`config.mk`:
```
export PLATFORM = ihp-sg13g2
export DESIGN_NAME = mem_arbiter
export DESIGN_NICKNAME = d
export VERILOG_FILES = /design/src/rtl/mem_arbiter.sv
export SDC_FILE = /design/constraint.sdc
export NUM_CORES = 2
export LEC_CHECK = 0
export BUFFER_PORTS_ARGS = -buffer_cell sg13g2_buf_4
export CAP_MARGIN = 0
export CORE_AREA = 18 18 519 522
export CTS_CLUSTER_DIAMETER = 50
export DETAILED_ROUTE_END_ITERATION = 6
export DIE_AREA = 0 0 537 540
export PLACE_DENSITY = 0.46
export REMOVE_ABC_BUFFERS = 1
export SYNTH_ARGS = -nofsm -noshare
export SYNTH_HDL_FRONTEND = slang
export SYNTH_SLANG_ARGS = --single-unit
```
`constraint.sdc`:
```
create_clock -name clk -period 1.5 [get_ports clk]
set_input_delay 0.3 -clock clk [delete_from_list [all_inputs] [get_ports clk]]
set_output_delay 0.3 -clock clk [all_outputs]
set_load 0.005 [all_outputs]
```
`src/rtl/mem_arbiter.sv`:
```
// mem_arbiter: shares one line-wide memory port among N_ACCESSORS requesters.
// A transaction goes IDLE -> BUSY -> DONE -> IDLE. In IDLE one requester is
// granted, either the lowest index (ARB_MODE=0) or round-robin after the last
// grant (ARB_MODE=1). Its address, data and type are latched and presented
// to memory until mem_valid_i arrives or the optional timeout expires.
//
// Ports:
//   clk, reset_i                - clock, synchronous active-high reset
//   acc_address_i[32*N]         - per-accessor address, slice i = [32i +: 32]
//   acc_store_i/acc_load_i[N]   - per-accessor request (store wins if both set)
//   acc_data_i[LINE*N]          - per-accessor store data
//   acc_data_o[LINE*N]          - per-accessor registered load data
//   acc_done_o/acc_err_o[N]     - one-cycle completion / timeout pulse
//   mem_addr_o, mem_data_o      - latched memory address / write data
//   mem_store_o, mem_valid_o    - write strobe type and request valid
//   mem_data_i, mem_valid_i     - memory read data and acknowledge
module mem_arbiter #(
    parameter int BITSIZE          = 32,
    parameter int N_WORDS_PER_ADDR = 4,
    parameter int N_ACCESSORS      = 4,
    parameter int ARB_MODE         = 0,
    parameter int TIMEOUT_CYCLES   = 255
) (
    input  logic                                            clk,
    input  logic                                            reset_i,
    input  logic [32*N_ACCESSORS-1:0]                       acc_address_i,
    input  logic [N_ACCESSORS-1:0]                          acc_store_i,
    input  logic [N_ACCESSORS-1:0]                          acc_load_i,
    input  logic [N_WORDS_PER_ADDR*BITSIZE*N_ACCESSORS-1:0] acc_data_i,
    output logic [N_WORDS_PER_ADDR*BITSIZE*N_ACCESSORS-1:0] acc_data_o,
    output logic [N_ACCESSORS-1:0]                          acc_done_o,
    output logic [N_ACCESSORS-1:0]                          acc_err_o,
    output logic [31:0]                                     mem_addr_o,
    output logic [N_WORDS_PER_ADDR*BITSIZE-1:0]             mem_data_o,
    output logic                                            mem_store_o,
    output logic                                            mem_valid_o,
    input  logic [N_WORDS_PER_ADDR*BITSIZE-1:0]             mem_data_i,
    input  logic                                            mem_valid_i
);

    localparam int LINE  = N_WORDS_PER_ADDR * BITSIZE;
    localparam int IDX_W = (N_ACCESSORS > 1) ? $clog2(N_ACCESSORS) : 1;
    localparam int CNT_W = (TIMEOUT_CYCLES > 0) ? $clog2(TIMEOUT_CYCLES + 1) : 1;

    typedef enum logic [1:0] {IDLE, BUSY, DONE} state_t;

    state_t             state_q, state_d;
    logic [IDX_W-1:0]   win_q, last_q;
    logic [31:0]        addr_q;
    logic [LINE-1:0]    wdata_q;
    logic               store_q;
    logic               err_q;
    logic [CNT_W-1:0]   cnt_q;

    logic [N_ACCESSORS-1:0] req;
    logic                   grant_vld;
    logic [IDX_W-1:0]       grant_idx;
    logic [IDX_W-1:0]       scan_idx;
    logic                   timeout_hit;

    // Arbitration: scan all accessors starting at the mode's base index,
    // first requester found wins.
    always_comb begin
        req       = acc_store_i | acc_load_i;
        grant_vld = 1'b0;
        grant_idx = '0;
        scan_idx  = '0;
        for (int k = 0; k < N_ACCESSORS; k++) begin
            if (ARB_MODE == 1)
                scan_idx = IDX_W'((int'(last_q) + 1 + k) % N_ACCESSORS);
            else
                scan_idx = IDX_W'(k);
            if (!grant_vld && req[scan_idx]) begin
                grant_vld = 1'b1;
                grant_idx = scan_idx;
            end
        end
    end

    assign timeout_hit = (TIMEOUT_CYCLES != 0) &&
                         (cnt_q == CNT_W'(TIMEOUT_CYCLES - 1));

    // Next-state logic; an acknowledge in the last allowed cycle beats the timeout.
    always_comb begin
        state_d = state_q;
        case (state_q)
            IDLE: if (grant_vld) state_d = BUSY;
            BUSY: if (mem_valid_i || timeout_hit) state_d = DONE;
            DONE: state_d = IDLE;
            default: state_d = IDLE;
        endcase
    end

    always_ff @(posedge clk) begin
        if (reset_i) begin
            state_q    <= IDLE;
            win_q      <= '0;
            last_q     <= IDX_W'(N_ACCESSORS - 1);
            addr_q     <= '0;
            wdata_q    <= '0;
            store_q    <= 1'b0;
            err_q      <= 1'b0;
            cnt_q      <= '0;
            acc_data_o <= '0;
        end else begin
            state_q <= state_d;
            case (state_q)
                IDLE: begin
                    if (grant_vld) begin
                        win_q   <= grant_idx;
                        last_q  <= grant_idx;
                        addr_q  <= acc_address_i[int'(grant_idx)*32 +: 32];
                        wdata_q <= acc_data_i[int'(grant_idx)*LINE +: LINE];
                        store_q <= acc_store_i[grant_idx];
                        cnt_q   <= '0;
                    end
                end
                BUSY: begin
                    if (mem_valid_i) begin
                        err_q <= 1'b0;
                        if (!store_q)
                            acc_data_o[int'(win_q)*LINE +: LINE] <= mem_data_i;
                    end else if (timeout_hit) begin
                        err_q <= 1'b1;
                    end else if (cnt_q != {CNT_W{1'b1}}) begin
                        // saturate rather than wrap when the timeout is disabled
                        cnt_q <= cnt_q + CNT_W'(1);
                    end
                end
                default: ;
            endcase
        end
    end

    // Completion pulses decode straight from registered state.
    always_comb begin
        acc_done_o = '0;
        acc_err_o  = '0;
        if (state_q == DONE) begin
            acc_done_o[win_q] = 1'b1;
            acc_err_o[win_q]  = err_q;
        end
    end

    assign mem_valid_o = (state_q == BUSY);
    assign mem_addr_o  = addr_q;
    assign mem_data_o  = wdata_q;
    assign mem_store_o = store_q;

endmodule

```
; Word level (Yosys, flattened, before mapping)
; Cells that the tools add are included.
; W data, S select, Z words.
[classes]
magnitude_cmp = 3
eq_ne = 9
n_reduce_logical = 16
n_shift = 4
bitwise = 3
addsub = 2
n_mux = 24
[op_table]
columns = operator, n
row1 = $bwmux W512, 1
row2 = $shift A128 B33 Y512 const A, 1
row3 = $shiftx A128 B33 Y512, 1
row4 = $shiftx A512 B10 Y128, 1
row5 = $shiftx A128 B8 Y32, 1
row6 = $neg A9 Y33, 1
row7 = $mux W8, 4
row8 = $pmux W8 S2, 1
row9 = $mux W1, 9
row10 = $add A8 B1 Y8 const B, 1
row11 = $eq A8 B8 Y1 const B, 1
row12 = $mux W2, 4
row13 = $mux W4, 2
row14 = $ne A8 B8 Y1 const B, 1
row15 = $lt A2 B3 Y1 const B, 2
row16 = $ne A2 B2 Y1 const B, 3
row17 = $reduce_and A2 Y1, 3
row18 = $reduce_and A5 Y1, 1
row19 = $and A4 B4 Y4, 1
row20 = $logic_and A1 B1 Y1, 4
row21 = $ne A2 B1 Y1 const B, 2
row22 = $or A4 B4 Y4, 1
row23 = $pmux W2 S2, 1
row24 = $reduce_bool A2 Y1, 2
row25 = other kinds (10), 12
[totals]
ff_bits = 686
inputBits = 779
elab_cells = 69
output_inout_bits = 682

; Depth between registers and ports, before layout
[depth]
ltp_word = 13
depth_mapped = 10
ltp_nobuf = 5

; Least setup slack after synthesis
; OpenSTA, ideal clock, no wires.
[synth_timing]
path_type = in2reg
startpoint = input acc_store_i[2]
endpoint = register addr_q[13] (netlist: mem_addr_o[13])
path_stages = 9
setup_slack_ps = 196
t_required_ps = 1373
n_path_buf = 4
t_arrival_ps = 1177
setup_ps = 127
cell_sequence = buf_4 > nor2_1 > buf_4 > nand2_1 > a21oi_2 > buf_4 > buf_2 > mux2_1 > o21ai_1
[synth_between]
elab_chain_cells = 7
elab_cells_between_ends = 10
cone_classes = 1 x shift / 4 x mux / 1 x bitwise / 4 x reduce/logical
[synth_rtl]
columns = item, line_no
row1 = "start, declared", 27  ; input logic [N_ACCESSORS-1:0] acc_store_i,
row2 = $or A4 B4 Y4 *, 64  ; req = acc_store_i | acc_load_i;
row3 = $logic_and A1 B1 Y1 *, 73  ; if (!grant_vld && req[scan_idx]) begin
row4 = $mux W1, 73
row5 = $logic_not A1 Y1, 73
row6 = $logic_and A1 B1 Y1, 73
row7 = $mux W2 / $mux W1 (equally long branches), 73
row8 = $shiftx A128 B8 Y32 / $reduce_and A2 Y1 (equally long branches), n/a
row9 = "end signal, assigned", 112  ; addr_q <= acc_address_i[int'(grant_idx)*32 +: 32];
row10 = "end, declared", 49  ; logic [31:0] addr_q;
; Every way passes the cells marked *; elsewhere a longest branch is shown, timed or not.
; A chain may end at the register's enable or synchronous reset.

; Worst setup path in the final report
[layout_timing]
startpoint = input acc_store_i[2]
endpoint = register addr_q[24] (netlist: mem_addr_o[24])
; The elaborated chain is that of the path after synthesis.

==> metrics.csv <==
metric,value,unit
outcome,"finished, violations left",
violations,fanout limit,
drive_above_1_share,31.5,%
holdWs,67.3,ps
grt_overflow,0,
cts_buffer_depth,4,
final_util,42.5,%
insertion_delay,430,ps
irDropWorstVdd,54.3,mV
crit_fanout,8,
cp-end-kind,flop,
worst_ep_required_time,1790,ps
diodes,0,
syn_area,62400,sq um
power.leakage,9990,nW
finalNetCount,7518,
drv_fanout,1,
wire_per_inst,42.9,microns
htreeDepth,5,
num_tap_cells,0,
yosysUniqueCellTypes,36,
clock-sinks,686,
tightestPinTransition,298,ps
finalPower,62.3,mW
wl,294000,microns
grt_pass1_vias,39111,
areaGrowthSynthToFinish,71.3,%
p_per_area,583,nW/um^2
antenna_found_initial,2,
gr-usage-metal3,23.6,%
r2r_end,mem_addr_o[23],
grt_pass1_wl,389000,microns
slew_headroom,88.1,%
netlist_top_cells_count,"1133 x nand2_1, 686 x dfrbpq_1, 658 x a21oi_1",
drc,0,
dr.pass1.iters,5,
synthTopCellsByArea,"dfrbpq_1 54%, nand2_1 13%, a21oi_1 9.6%, inv_1 2.5%, o21ai_1 2.4%",
start_kind,primary input,
cts_buffers,196,
cp.arrival,1750,ps
row_count,133,
ys_seq_area_share,53.9,%
synthFlopType,dfrbpq_1,
cap_violations,0,
yosys_warnings,1,
post-dp-hpwl,253000,microns
coreArea,252000,sq um
crit_type,primary input to flop,
postSynthAreaPerCell,15.9,sq um
antenna_left,0,
start_util,24.8,%
gp_congestion,0.691,
num_vias,37227,
hold_class,primary input to flop,
finalCriticalPeriod,1460,ps
place_area,93800,sq um
timing.final.crit_share,97.6,%
timing_max_transition_violations_final,0,
synth_cells,3931,
rsz0062_at_grt,yes,
dpl_worst_slack,-520,ps
r2r_setup_slack,110,ps
rr_worst_depth,9,
num_io_pins,1461,
nFillCells,15465,
cp-startpoint,acc_store_i[2],
cts_tree,done,
final_area,107000,sq um
max_freq,683,MHz
synth.most_common_cell,nand2_1,
synth_top_area_share,53.9,%
yosysTopAreaCell,dfrbpq_1,
hold_viol,0,
fin_ws,35.8,ps
crit_path_end,mem_addr_o[24],
grtUsagemetal4,0.346,%
r2r-start,state_q[1],
grt_usage,12.7,%
synth-seq-cells,686,
dieHeight,540,microns
grt.busiest_layer,Metal2,
clkTransAtPathRegs,20,ps
vias_per_cell,5.43,
finClkSkew,14.9,ps
setup_viol,0,
clockRootBuffer,buf_16,
dieArea,290000,sq um
die_x,537,microns
grt_max_degree,17,
io_buffers,1460,
grtUsagemetal2,26.8,%
drtIter0Drc,2211,
sequential cells by signal, summed over array words and instances (netlist names):
signal       count
acc_data_o     512
mem_data_o     128
mem_addr_o      32
cnt_q            8
state_q          2
win_q            2
err_q            1
mem_store_o      1
how the worst min path moves through the flow:
stage | from | end | slack, ps | cells after the start
2_1_floorplan | err_q | err_q | 270 | 2
3_3_place_gp | acc_data_o[480] | acc_data_o[480] | 290 | 2
3_5_place_dp | acc_data_o[215] | acc_data_o[215] | 290 | 2
4_1_cts | mem_data_i[20] | acc_data_o[148] | 0.8 | 3
5_1_grt | mem_data_i[124] | acc_data_o[252] | 10 | 3
6_report | mem_data_i[79] | acc_data_o[79] | 70 | 3
stage by stage:
step | cells | setup TNS (ps)
4_1_cts | 6845 | -169
6_report | 6850 | 0
5_1_grt | 6850 | -361
3_3_place_gp | 6408 | -17600
3_5_place_dp | 6413 | -28810
2_1_floorplan | 4278 | -829330
per-layer routing:
| layer | wire length, microns | up-vias | part of all wire (%) |
|---|---|---|---|
| Metal3 | 152000 | 762 | 52 |
| Metal2 | 134000 | 17816 | 46 |
| Metal4 | 7350 | 24 | 2.5 |
| Metal5 | 719 | - | 0.24 |
| Metal1 | - | 18625 | - |
cells in the final DEF (no fill, tap or decap), types with 26 or more instances in the layout:
| master | Yosys | layout |
|---|---|---|
| tiehi | 1 | 686 |
| dlygate4sd3_1 | 0 | 120 |
| buf_8 | 61 | 183 |
| dfrbpq_1 | 686 | 682 |
| a21oi_1 | 658 | 655 |
| nand4_1 | 82 | 82 |
| inv_1 | 289 | 321 |
| a221oi_1 | 64 | 64 |
| buf_2 | 93 | 106 |
| o21ai_1 | 164 | 164 |
| buf_1 | 128 | 289 |
| buf_16 | 2 | 244 |
| nand2b_1 | 82 | 81 |
| nand3_1 | 162 | 162 |
| mux2_1 | 81 | 81 |
| inv_2 | 0 | 26 |
| nand2_1 | 1133 | 1129 |
| buf_4 | 54 | 1559 |
| or2_1 | 85 | 84 |
cell families after synthesis:
kind of cell    after synthesis  share of synthesized area (%)
compound gates              930                           14.3
xor+xnor                      4                         0.0931
buf+inv                     627                           9.07
flops                       686                           53.9
mux                          81                           2.36
other cells                   1                         0.0116
simple gates               1602                           20.3
worst max-delay path, stage by stage:
cell,delay (ps)
buf_4,70
nor2_1,150
nand2_1,180
buf_4,120
a21oi_2,120
buf_8,130
buf_8,80
buf_2,150
buf_1,170
mux2_1,190
o21ai_1,80
where the power goes:
part / total, mW / switching, mW / internal (mW)
sequential: 26.0 / 0.369 / 25.6
combinational: 5.66 / 2.69 / 2.97
clock: 30.7 / 8.57 / 22.1
total: 62.3 / 11.6 / 50.7
layout make-up:
cell class	count	area [sq um]	share of cell area, %
flip-flops and latches	686	33600	31.5
repair buffers	2263	32700	30.6
multi-input cells	2617	23200	21.7
clock buffers	238	10300	9.63
tie cells	686	4980	4.66
inverters	289	1580	1.48
clock inverters	71	499	0.467
what timing repair did:
item,4_1_cts,5_1_grt
hold endpoints to repair,416,0
pin swaps,4,5
endpoints found under the setup margin,11,127
hold buffers,120,0
setup buffers,3,6
gates resized for setup,12,29
Note: power is estimated with default switching activity, not from simulation.
